**config.mk**
```make
export PLATFORM = ihp-sg13g2
export DESIGN_NAME = layer_decoder
export DESIGN_NICKNAME = d
export VERILOG_FILES = /design/src/rtl/bitstream_pkg.sv /design/src/rtl/bitstream_counter.sv /design/src/rtl/layer_decoder.sv
export SDC_FILE = /design/constraint.sdc
export NUM_CORES = 1
export LEC_CHECK = 0
export ABC_AREA = 1
export BUFFER_PORTS_ARGS = -buffer_cell sg13g2_buf_2
export CORE_MARGIN = 20
export CORE_UTILIZATION = 40
export CTS_CLUSTER_SIZE = 6
export DETAILED_ROUTE_END_ITERATION = 16
export MAX_ROUTING_LAYER = Metal4
export SLEW_MARGIN = 15
export SYNTH_ARGS = -nofsm -noshare
export SYNTH_HDL_FRONTEND = slang
export SYNTH_SLANG_ARGS = --single-unit
```
**constraint.sdc**
```tcl
create_clock -name clk -period 1.7 [get_ports clk]
set_input_delay 0.34 -clock clk [delete_from_list [all_inputs] [get_ports clk]]
set_output_delay 0.34 -clock clk [all_outputs]
set_load 0.1 [all_outputs]
```
**src/rtl/bitstream_pkg.sv**
```systemverilog
// Shared types and width helpers for the bitstream encoder/decoder blocks.
// Pure declarations: no latency, no flow control.
package bitstream_pkg;

    typedef enum logic [1:0] {
        IDLE    = 2'd0,
        SCAN    = 2'd1,
        PRESENT = 2'd2
    } decoder_state_t;

    // Width that can hold every count 0..window inclusive.
    function automatic int count_width(input int window);
        return $clog2(window + 1);
    endfunction

    // Class index width, never narrower than one bit.
    function automatic int class_width(input int neurons);
        return (neurons > 1) ? $clog2(neurons) : 1;
    endfunction

endpackage

```
**src/rtl/bitstream_counter.sv**
```systemverilog
// Ones-counter for one bitstream; the final total includes the current bit, and the count restarts on window end.
// Registered accumulator; the final total is combinational; no backpressure (enable only).
module bitstream_counter #(
    parameter int COUNT_WIDTH = 9
) (
    input  logic                   clk,
    input  logic                   n_rst,
    input  logic                   enable,
    input  logic                   bit_in,
    input  logic                   window_end,
    output logic [COUNT_WIDTH-1:0] running_total,
    output logic [COUNT_WIDTH-1:0] final_total
);

    logic [COUNT_WIDTH-1:0] acc_q;
    logic [COUNT_WIDTH-1:0] acc_d;

    assign final_total   = acc_q + COUNT_WIDTH'(bit_in);
    assign running_total = acc_q;

    always_comb begin
        acc_d = acc_q;
        if (enable) begin
            acc_d = window_end ? '0 : final_total;
        end
    end

    always_ff @(posedge clk) begin
        if (!n_rst) begin
            acc_q <= '0;
        end else begin
            acc_q <= acc_d;
        end
    end

endmodule

```
**src/rtl/layer_decoder.sv**
```systemverilog
// Turns per-neuron bitstreams into counts and an argmax class per window; valid NEURON_COUNT cycles after the last bit.
// Result is held until result_ready; a window ending while a result is pending is dropped and sets sticky overrun.
module layer_decoder
    import bitstream_pkg::*;
#(
    parameter int NEURON_COUNT = 2,
    parameter int WINDOW       = 256,
    parameter int COUNT_WIDTH  = count_width(WINDOW)
) (
    input  logic                                   clk,
    input  logic                                   n_rst,
    input  logic [NEURON_COUNT-1:0]                layer_output,
    input  logic                                   stream_enable,
    output logic [COUNT_WIDTH-1:0]                 result_count [NEURON_COUNT],
    output logic [class_width(NEURON_COUNT)-1:0]   result_class,
    output logic                                   result_valid,
    input  logic                                   result_ready,
    output logic                                   overrun
);

    localparam int POS_W   = $clog2(WINDOW);
    localparam int SCAN_W  = $clog2(NEURON_COUNT + 1);
    localparam int CLASS_W = class_width(NEURON_COUNT);

    typedef logic [COUNT_WIDTH-1:0] count_t;

    decoder_state_t     state_q, state_d;
    logic [POS_W-1:0]   pos_q, pos_d;
    count_t             snap_q [NEURON_COUNT];
    count_t             snap_d [NEURON_COUNT];
    count_t             final_total [NEURON_COUNT];
    count_t             running_total_unused [NEURON_COUNT];
    logic [CLASS_W-1:0] best_idx_q, best_idx_d;
    count_t             best_val_q, best_val_d;
    logic [SCAN_W-1:0]  scan_idx_q, scan_idx_d;
    logic [CLASS_W-1:0] class_q, class_d;
    logic               overrun_q, overrun_d;
    count_t             cand_val;
    logic               window_end;

    assign window_end = stream_enable && (pos_q == POS_W'(WINDOW - 1));

    for (genvar gi = 0; gi < NEURON_COUNT; gi++) begin : g_cnt
        bitstream_counter #(
            .COUNT_WIDTH (COUNT_WIDTH)
        ) u_cnt (
            .clk           (clk),
            .n_rst         (n_rst),
            .enable        (stream_enable),
            .bit_in        (layer_output[gi]),
            .window_end    (window_end),
            .running_total (running_total_unused[gi]),
            .final_total   (final_total[gi])
        );
    end

    always_comb begin
        state_d    = state_q;
        pos_d      = pos_q;
        snap_d     = snap_q;
        best_idx_d = best_idx_q;
        best_val_d = best_val_q;
        scan_idx_d = scan_idx_q;
        class_d    = class_q;
        overrun_d  = overrun_q;
        cand_val   = '0;

        if (stream_enable) begin
            pos_d = window_end ? '0 : pos_q + 1'b1;
        end
        // The pending check uses the pre-edge state, so a window ending on the acceptance edge is lost.
        if (window_end && state_q != IDLE) begin
            overrun_d = 1'b1;
        end

        for (int i = 0; i < NEURON_COUNT; i++) begin
            if (scan_idx_q == SCAN_W'(i)) begin
                cand_val = snap_q[i];
            end
        end

        case (state_q)
            IDLE: begin
                if (window_end) begin
                    snap_d     = final_total;
                    best_idx_d = '0;
                    best_val_d = final_total[0];
                    scan_idx_d = SCAN_W'(1);
                    state_d    = SCAN;
                end
            end
            SCAN: begin
                // Strict compare keeps the lowest index on ties.
                if (scan_idx_q == SCAN_W'(NEURON_COUNT)) begin
                    class_d = best_idx_q;
                    state_d = PRESENT;
                end else begin
                    if (cand_val > best_val_q) begin
                        best_val_d = cand_val;
                        best_idx_d = CLASS_W'(scan_idx_q);
                    end
                    scan_idx_d = scan_idx_q + 1'b1;
                end
            end
            PRESENT: begin
                if (result_ready) begin
                    state_d = IDLE;
                end
            end
            default: state_d = IDLE;
        endcase
    end

    always_ff @(posedge clk) begin
        if (!n_rst) begin
            state_q    <= IDLE;
            pos_q      <= '0;
            best_idx_q <= '0;
            best_val_q <= '0;
            scan_idx_q <= '0;
            class_q    <= '0;
            overrun_q  <= 1'b0;
            for (int i = 0; i < NEURON_COUNT; i++) begin
                snap_q[i] <= '0;
            end
        end else begin
            state_q    <= state_d;
            pos_q      <= pos_d;
            best_idx_q <= best_idx_d;
            best_val_q <= best_val_d;
            scan_idx_q <= scan_idx_d;
            class_q    <= class_d;
            overrun_q  <= overrun_d;
            snap_q     <= snap_d;
        end
    end

    assign result_count = snap_q;
    assign result_class = class_q;
    assign result_valid = (state_q == PRESENT);
    assign overrun      = overrun_q;

endmodule

```
# --- Word level (Yosys, flattened, before mapping) ---
# Index checks and enable logic that the tools add are counted.
op_classes:
  add_sub_neg: 4
  n_eq_ne: 10
  n_shift: 0
  magnitude_cmp: 1
  n_div: 0
  bitwise: 0
  reduce_logical: 11
  mux: 19
  n_mul: 0
ops:
  columns: ["operator", "n"]
  rows:
  - ["9-bit two-way mux", 7]
  - ["9-bit by 1-bit adder with 9-bit output", 2]
  - ["9-bit case mux with 2 select lines", 1]
  - ["9-bit > comparator", 1]
  - ["8-bit by 1-bit adder with 8-bit output, second input constant", 1]
  - ["8-bit == test, second input constant", 1]
  - ["2-bit two-way mux", 4]
  - ["8-bit two-way mux", 1]
  - ["2-bit inequality test, second input constant", 3]
  - ["2-bit case mux with 3 select lines", 1]
  - ["3-bit AND reduction", 2]
  - ["2-bit by 1-bit == test with 1-bit output, second input constant", 2]
  - ["2-bit == test, second input constant", 2]
  - ["2-bit logical NOT", 2]
  - ["2-bit by 1-bit inequality test with 1-bit output, second input constant", 2]
  - ["2-bit case mux with 2 select lines", 1]
  - ["2-bit AND reduction", 2]
  - ["4-bit AND reduction", 1]
  - ["2-bit nonzero test", 2]
  - ["1-bit two-way mux", 3]
  - ["2-bit by 1-bit adder with 2-bit output, second input constant", 1]
  - ["1-bit logical AND", 2]
  - ["1-bit case mux with 2 select lines", 1]
totals:
  ff_bits: 60
  romBits: 0
  mem_count: 0
  latch_bits: 0
  ramBits: 0
  word_cells: 56

# --- Logic depth before layout (Yosys ltp) ---
# Gate-level depths: netlist of the first run.
logic_depth:
  word_depth: 7
  ltp_mapped: 18
  depth_no_buf: 17

# --- By module ---
# A second synthesis of the first run with hierarchy kept.
hier_totals:
  hier_cells: 434
  area_unflattened_um2: 6059.9
modules_own_cells:
  columns: ["mod", "area_per_inst_um2", "instances", "cells_each"]
  rows:
  - ["layer_decoder", 4191.1, 1, 306]
  - ["bitstream_counter", 934.4, 2, 64]

# --- Least setup slack after synthesis of the first run ---
# No wires, ideal clock.
synth_path:
  path_type: "register to register"
  from: "register snap_q (netlist bit result_count[4])"
  to: "register best_val_q[5]"
  path_stages_with_launch: 14
  slack_ns: 0.209
  setup_ns: 0.119
  arrival_time_ns: 1.372
  path_cell_list: "dfrbpq_1 > nand3_1 > nand3_1 > nand2b_2 > nand2_1 > nor2_1 > nand2_1 > nand2_1 > nand2_2 > nand2_2 > nand2_2 > buf_8 > nand3b_1 > nor2b_2"
synth_between:
  elab_chain_cells: 4
synth_lines:
  columns: ["element", "line_no", "source"]
  rows:
  - ["start: declaration", "layer_decoder.sv:29", "count_t snap_q [NEURON_COUNT];"]
  - ["start signal: assignment", "layer_decoder.sv:134", "snap_q <= snap_d;"]
  - ["9-bit two-way mux", "layer_decoder.sv:77", "if (scan_idx_q == SCAN_W'(i)) begin"]
  - ["9-bit > comparator", "layer_decoder.sv:98", "if (cand_val > best_val_q) begin"]
  - ["2-bit inequality test (no source line)", null, null]
  - ["4-bit AND reduction (no source line)", null, null]
  - ["end signal: assignment", "layer_decoder.sv:130", "best_val_q <= best_val_d;"]
  - ["end: declaration", "layer_decoder.sv:34", "count_t best_val_q, best_val_d;"]
# No other way between the ends.
# A chain may end at the register's enable or synchronous reset.

# --- Worst setup path after layout of the first run ---
layout_path:
  from: "register scan_idx_q[0]"
  to: "register best_val_q[1]"
layout_between:
  elab_chain_cells: 6
  elab_cells_between_ends: 12
layout_lines:
  columns: ["element", "line_no", "source"]
  rows:
  - ["start: declaration", "layer_decoder.sv:35", "logic [SCAN_W-1:0] scan_idx_q, scan_idx_d;"]
  - ["start signal: assignment", "layer_decoder.sv:131", "scan_idx_q <= scan_idx_d;"]
  - ["2-bit logical NOT", "layer_decoder.sv:77", null]
  - ["9-bit two-way mux (2 in series)", "layer_decoder.sv:77", null]
  - ["9-bit > comparator or 9-bit two-way mux (tied branches)", "layer_decoder.sv:98", null]
  - ["2-bit inequality test (no source line) or 9-bit two-way mux (tied branches)", null, null]
  - ["4-bit AND reduction (no source line) or 9-bit case mux with 2 select lines (tied branches)", null, null]
# Several ways; a longest one is shown, not always the timed one. The select of a mux whose other input is x is not followed.

==> results of run 1 <==
## layout make-up
type                       instances  area [µm²]  share of cell area
sequential                        60        2940               0.418
clock buffer                      17         392              0.0557
timing repair buffer              59         550              0.0782
tie                               60         435              0.0619
clock inverter                     4        21.8             0.00310
multi-input combinational        266        2450               0.348
inverter                          42         245              0.0348
## power groups by stage
stage | Combinational, mW | Clock (mW) | Sequential, mW
after floorplan | 0.0521 | 0 | 1.94
after global placement | 0.0732 | 0 | 1.94
after detailed placement | 0.0738 | 0 | 1.94
after CTS | 0.0740 | 1.15 | 1.92
after global routing | 0.0863 | 1.21 | 1.92
final | 0.0747 | 1.12 | 1.92
## flip-flops by register name (all words and copies together) (netlist names), 2 cells and up
register	flops
pos_q	8
g_cnt.u_cnt.running_total	18
scan_idx_q	2
result_count	18
best_val_q	9
state_q	2
## kinds of logic (layout without fill, tap and decap cells)
| kind of cell | after synthesis | count (layout) | share of synthesized area |
|---|---|---|---|
| xor+xnor | 17 | 17 | 0.0421 |
| simple gates | 161 | 161 | 0.233 |
| other cells | 1 | 60 | 0.00124 |
| compound gates | 88 | 88 | 0.141 |
| flops | 60 | 60 | 0.502 |
| buf+inv | 59 | 122 | 0.0808 |
## what timing repair did
action	CTS	global route
setup buffers	0	2
gates resized for setup	0	4
endpoints found under the setup margin	0	8
## metal layers
layer   global-route usage  share of wire
Metal5                   -              0
Metal4                   0          0.042
Metal3              0.0836           0.41
Metal2               0.154           0.55
## worst max path at each step
stage / start / to / slack, ps / depth (start not counted)
global route: scan_idx_q[0] / best_val_q[4] / 0.3 / 16
floorplan: result_count[4] / best_val_q[5] / 210 / 13
CTS: scan_idx_q[1] / best_val_q[6] / 100 / 17
detailed placement: layer_output[0] / best_val_q[8] / 20 / 13
finish: scan_idx_q[0] / best_val_q[1] / 150 / 15
global placement: layer_output[0] / best_val_q[7] / 50 / 12
## synth_stat cells
library cell / number / area [µm²]
a21oi_1: 50 / 454
a22oi_1: 17 / 184
and2_1: 2 / 18.1
and3_1: 1 / 12.7
buf_1: 9 / 65.3
buf_16: 1 / 45.4
buf_2: 2 / 18.1
buf_4: 2 / 29.0
buf_8: 3 / 70.8
dfrbpq_1: 60 / 2940
inv_1: 37 / 201
inv_2: 3 / 21.8
inv_4: 2 / 21.8
nand2_1: 53 / 385
nand2_2: 11 / 120
nand2b_1: 2 / 18.1
nand2b_2: 1 / 14.5
nand3_1: 18 / 163
nand3b_1: 2 / 25.4
nor2_1: 37 / 269
nor2_2: 5 / 54.4
nor2b_1: 14 / 127
nor2b_2: 6 / 76.2
nor3_1: 9 / 81.6
o21ai_1: 21 / 191
tiehi: 1 / 7.26
xnor2_1: 8 / 116
xor2_1: 9 / 131
## worst register-to-register path: stages (launching register included)
cell and delay [ps]:
dfrbpq_2 220, buf_1 150, nand3_1 170, nand3_1 90, nand2b_2 100, nand2_1 50
nor2_1 70, nand2_1 60, nand2_1 70, nand2_2 60, nand2_2 40, nand2_2 90
buf_4 120, nand3_1 40, nand2_1 60, nor2b_1 60
## placed cells by master, fill, tap and decap left out, types with 14 or more instances in the layout
cell type and n:
nand3_1 18, buf_2 28, o21ai_1 21, nor2_1 37, tiehi 60, nor2b_1 14
buf_8 19, a21oi_1 50, buf_1 25, inv_1 41, nand2_1 51, a22oi_1 17
dfrbpq_1 58
## through the flow
step                      utilization  cells
after floorplan                     -    445
after global placement          0.466    485
after detailed placement        0.466    485
after CTS                       0.495    506
after global routing            0.498    508
final                           0.498    508
==> qor.yml, run 1 <==
timing:
  final_hold_viol_count: 0
  fin_crit_sh: 0.910
  rsz0062_at_grt: "false"
  slew_headroom: 0.903
  setup_viol: 0
  clock_skew_ps: 2.59
  fin_hold_ws_ps: 214
  drv_slew: 0
  max_freq_mhz: 646
  fin_ws_ps: 152
  worst_pin_slew_ps: 244
  period_needed_ps: 1550
  tns_ps: 0
  drv_fanout: 1
cts:
  path_clk_slew_ps: 30
  tritoncts: "built"
  postCtsHoldBufs: 0
  clock_path_buffers: 2
  clk_latency_ps: 330
  cts_buffers: 17
  cts_max_level: 4
  root_buffer: "buf_4"
  cts_num_sinks: 60
critical_path:
  crit_path_start_kind: "flip-flop"
  cp.arrival_ps: 1760
  crit_family: "simple AND/OR/NAND/NOR gates"
  critPathMaxFanout: 8
  r2r_cells: 15
  r2r_slack_ps: 150
  r2r-end: "best_val_q[1]"
  worstPathCellList: "buf_1 > nand3_1 > nand3_1 > nand2b_2 > nand2_1 > nor2_1 > nand2_1 > nand2_1 > nand2_2 > nand2_2 > nand2_2 > buf_4 > nand3_1 > nand2_1 > nor2b_1"
  cp_num_buf_inv: 2
  rr_startpoint: "scan_idx_q[0]"
  crit_path_max_incr_delay_ps: 220
  crit_path_frequent_cell: "nand2_1"
  required_ps: 1910
  critPathCaptureType: "flip-flop"
  crit_slowest_cell: "dfrbpq_2"
  criticalPathCategory: "flip-flop to flip-flop"
layout:
  nNetsFinal: 512
  postLayoutCellArea_mm2: 0.00703
  diodes: 0
  areaGrowthSynthToFinish_pct: 20.0
  num-fill-cells: 861
  layout-drive-gt1-share: 0.163
route:
  drtAntennaViolNets: 0
  wl_per_cell_um: 20.1
  wl_metal3_um: 4140
  wl_metal2_um: 5620
  first_pass_iters: 4
  route.detailed.drc: 0
  vias: 2722
  vias_per_cell: 5.36
  wirelength_um: 10200
  wl_metal4_um: 431
  drtIter0Drc: 100
worst_hold_path:
  hp-start: "result_ready"
  min_path_type: "input pin to flip-flop"
  whs_endpoint: "state_q[1]"
  min_delay_path_depth: 3
placed_design:
  io_buffer_count: 26
  post-place-ws_ps: 20.1
  routabilityCongestion: 0.567
  dpl.hpwl_um: 7820
  dpl_cell_area_mm2: 0.00658
yosys:
  seq_area_frac_synth: 0.502
  ys_warn_count: 1
  synthCells: 386
  syn_avg_cell_area_um2: 15.2
  syn_area_mm2: 0.00586
  synth-seq-cells: 60
  yosysUniqueCellTypes: 28
global_routing:
  grt.total_usage: 0.0797
  grt_pass1_vias: 2841
  overflow: 0
  grt_pass1_wl_um: 16800
  antenna_found_initial: 0
  grt_max_degree: 17
floorplanning:
  n_tap_cell: 0
  die_x_um: 161
  die_h_um: 161
  rows: 31
  ios: 27
  start_util: 0.415
  core-area_mm2: 0.0141
  fp.dieArea_mm2: 0.0259
power:
  intPower_mw: 2.66
  p_sw_mw: 0.463
  leakage_nw: 468
  finalPower_mw: 3.12
  p_clk_frac: 0.359
  peakVddDrop_v: 0.00470
  p_per_area_mw_per_mm2: 443
  seq_power_share: 0.617
  p_comb_frac: 0.024
  switching_share: 0.148
run_status:
  violations: "max-fanout violations"
  status: "finished with violations"
flow_run:
  cap_violations: 0
Note: power is estimated with default switching activity, not from simulation.
==> run 2: changes to the inputs <==
Settings changed: CORE_UTILIZATION 40 to 59, PLACE_DENSITY set to 0.81.
==> qor.yml, run 2 (synthesis results as in run 1) <==
placed_design:
  dpl_cell_area_mm2: 0.00662
  routabilityCongestion: 0.577
  io_buffer_count: 26
  dpl.hpwl_um: 8110
  dpl.cell_count: 489
power:
  p_clk_frac: 0.357
  switching_share: 0.147
  p_comb_frac: 0.025
  p_per_area_mw_per_mm2: 440
  p_sw_mw: 0.457
  leakage_nw: 183
  seq_power_share: 0.618
  peakVddDrop_v: 0.00377
  intPower_mw: 2.65
layout:
  postLayoutCellArea_mm2: 0.00708
  num-fill-cells: 429
  final_cell_count_no_fill: 514
  areaGrowthSynthToFinish_pct: 20.8
  ff_latch_area_mm2: 0.00294
  layout-drive-gt1-share: 0.163
  multi_input_area_mm2: 0.00245
  fin_util: 0.754
  layout_commonest_cell: "tiehi"
  nNetsFinal: 518
  most-common-layout-cells: "60 x tiehi, 59 x dfrbpq_1, 53 x nand2_1"
  diodes: 0
route:
  vias_per_cell: 5.41
  wl_per_cell_um: 20.2
  drtIter0Drc: 169
  vias: 2780
  wirelength_um: 10400
  route.detailed.drc: 0
  first_pass_iters: 4
  drtAntennaViolNets: 0
timing:
  fin_crit_sh: 0.909
  drv_slew: 0
  slew_headroom: 0.906
  drv_fanout: 1
  tns_ps: 0
  max_freq_mhz: 647
  period_needed_ps: 1550
  setup_viol: 0
  worst_pin_slew_ps: 236
  rsz0062_at_grt: "false"
  clock_skew_ps: 4.70
  final_hold_viol_count: 0
global_routing:
  grt.total_usage: 0.106
  overflow: 0
  antenna_found_initial: 0
  grt_pass1_wl_um: 16700
  grt_pass1_vias: 2745
  grt_max_degree: 17
cts:
  cts_num_sinks: 60
  tritoncts: "built"
  clk_latency_ps: 330
  postCtsHoldBufs: 0
  cts_buffers: 17
  cts_max_level: 4
  root_buffer: "buf_4"
  path_clk_slew_ps: 30
  clock_path_buffers: 2
critical_path:
  worstPathCellList: "nor2_2 > buf_8 > nand2_1 > a21oi_1 > nand2_1 > nand2_1 > nand2_1 > nand2_1 > nand2_1 > nand2_1 > nand2_2 > nand2_2 > nand2_2 > nand2_2 > buf_4 > nand2_1 > nand2_1 > nor2b_2"
  cp.arrival_ps: 1760
  crit_family: "simple AND/OR/NAND/NOR gates"
  required_ps: 1910
  criticalPathCategory: "flip-flop to flip-flop"
  cp_num_buf_inv: 2
  critPathMaxFanout: 8
  crit_slowest_cell: "dfrbpq_1"
  crit_path_start_kind: "flip-flop"
  crit_path_frequent_cell: "nand2_1"
  crit_path_max_incr_delay_ps: 230
  critPathCaptureType: "flip-flop"
floorplanning:
  ios: 27
  core-area_mm2: 0.00939
  die_x_um: 140
  fp.dieArea_mm2: 0.0195
  rows: 25
  start_util: 0.624
  die_h_um: 140
  n_tap_cell: 0
run_status:
  violations: "max-fanout violations"
  status: "finished with violations"
flow_run:
  cap_violations: 0
worst_hold_path:
  min_path_type: "input pin to flip-flop"
## run 2: repair_timing
action,in CTS,in global routing
resized for setup,0,4
setup endpoints to repair,0,8
setup buffers,0,4
endpoints found under the hold margin,0,0
## run 2: layout make-up
| type | count | area share |
|---|---|---|
| flip-flops and latches | 60 | 0.415 |
| clock buffers | 17 | 0.0554 |
| repair buffers | 65 | 0.0843 |
| tie cells | 60 | 0.0615 |
| inverters | 42 | 0.0349 |
| clock inverters | 4 | 0.00308 |
| multi-input cells | 266 | 0.345 |
## run 2: final timing paths
kind	start	to	slack [ps]	cells past startpoint
worst max-delay path	scan_idx_q[1]	best_val_q[6]	150	18
worst min-delay path	stream_enable	pos_q[0]	210	3
worst max register to register	scan_idx_q[1]	best_val_q[6]	150	18
worst min register to register	overrun	overrun	300	2
## run 2: per-stage QoR
stage          setup WS, ps  power (mW)  hold WS, ps
2_1_floorplan           209        1.99          270
3_3_place_gp           60.9        2.01          282
3_5_place_dp           6.49        2.02          294
4_1_cts                43.1        3.12          199
5_1_grt                7.88        3.20          193
6_report                155        3.11          214
## run 2: worst register-to-register path: cells and delay by family (launching register included)
| kind | cells | stage delay [ps] |
|---|---|---|
| flops | 1 | 230 |
| compound gates | 1 | 100 |
| simple gates | 15 | 880 |
| buf+inv | 2 | 220 |
## run 2: metal layers
metal / vias to the layer above / wire length (µm) / GRT usage
Metal1: 1496 / - / -
Metal3: 80 / 4050 / 0.107
Metal2: 1204 / 5780 / 0.212
Metal5: - / 0 / -
Metal4: 0 / 557 / 0.000959
## run 2: power by group through the flow
stage | combinational, mW | sequential, mW | clock (mW)
2_1_floorplan | 0.0521 | 1.94 | 0
3_3_place_gp | 0.0722 | 1.94 | 0
3_5_place_dp | 0.0738 | 1.94 | 0
4_1_cts | 0.0740 | 1.92 | 1.13
5_1_grt | 0.0888 | 1.92 | 1.19
6_report | 0.0767 | 1.92 | 1.11
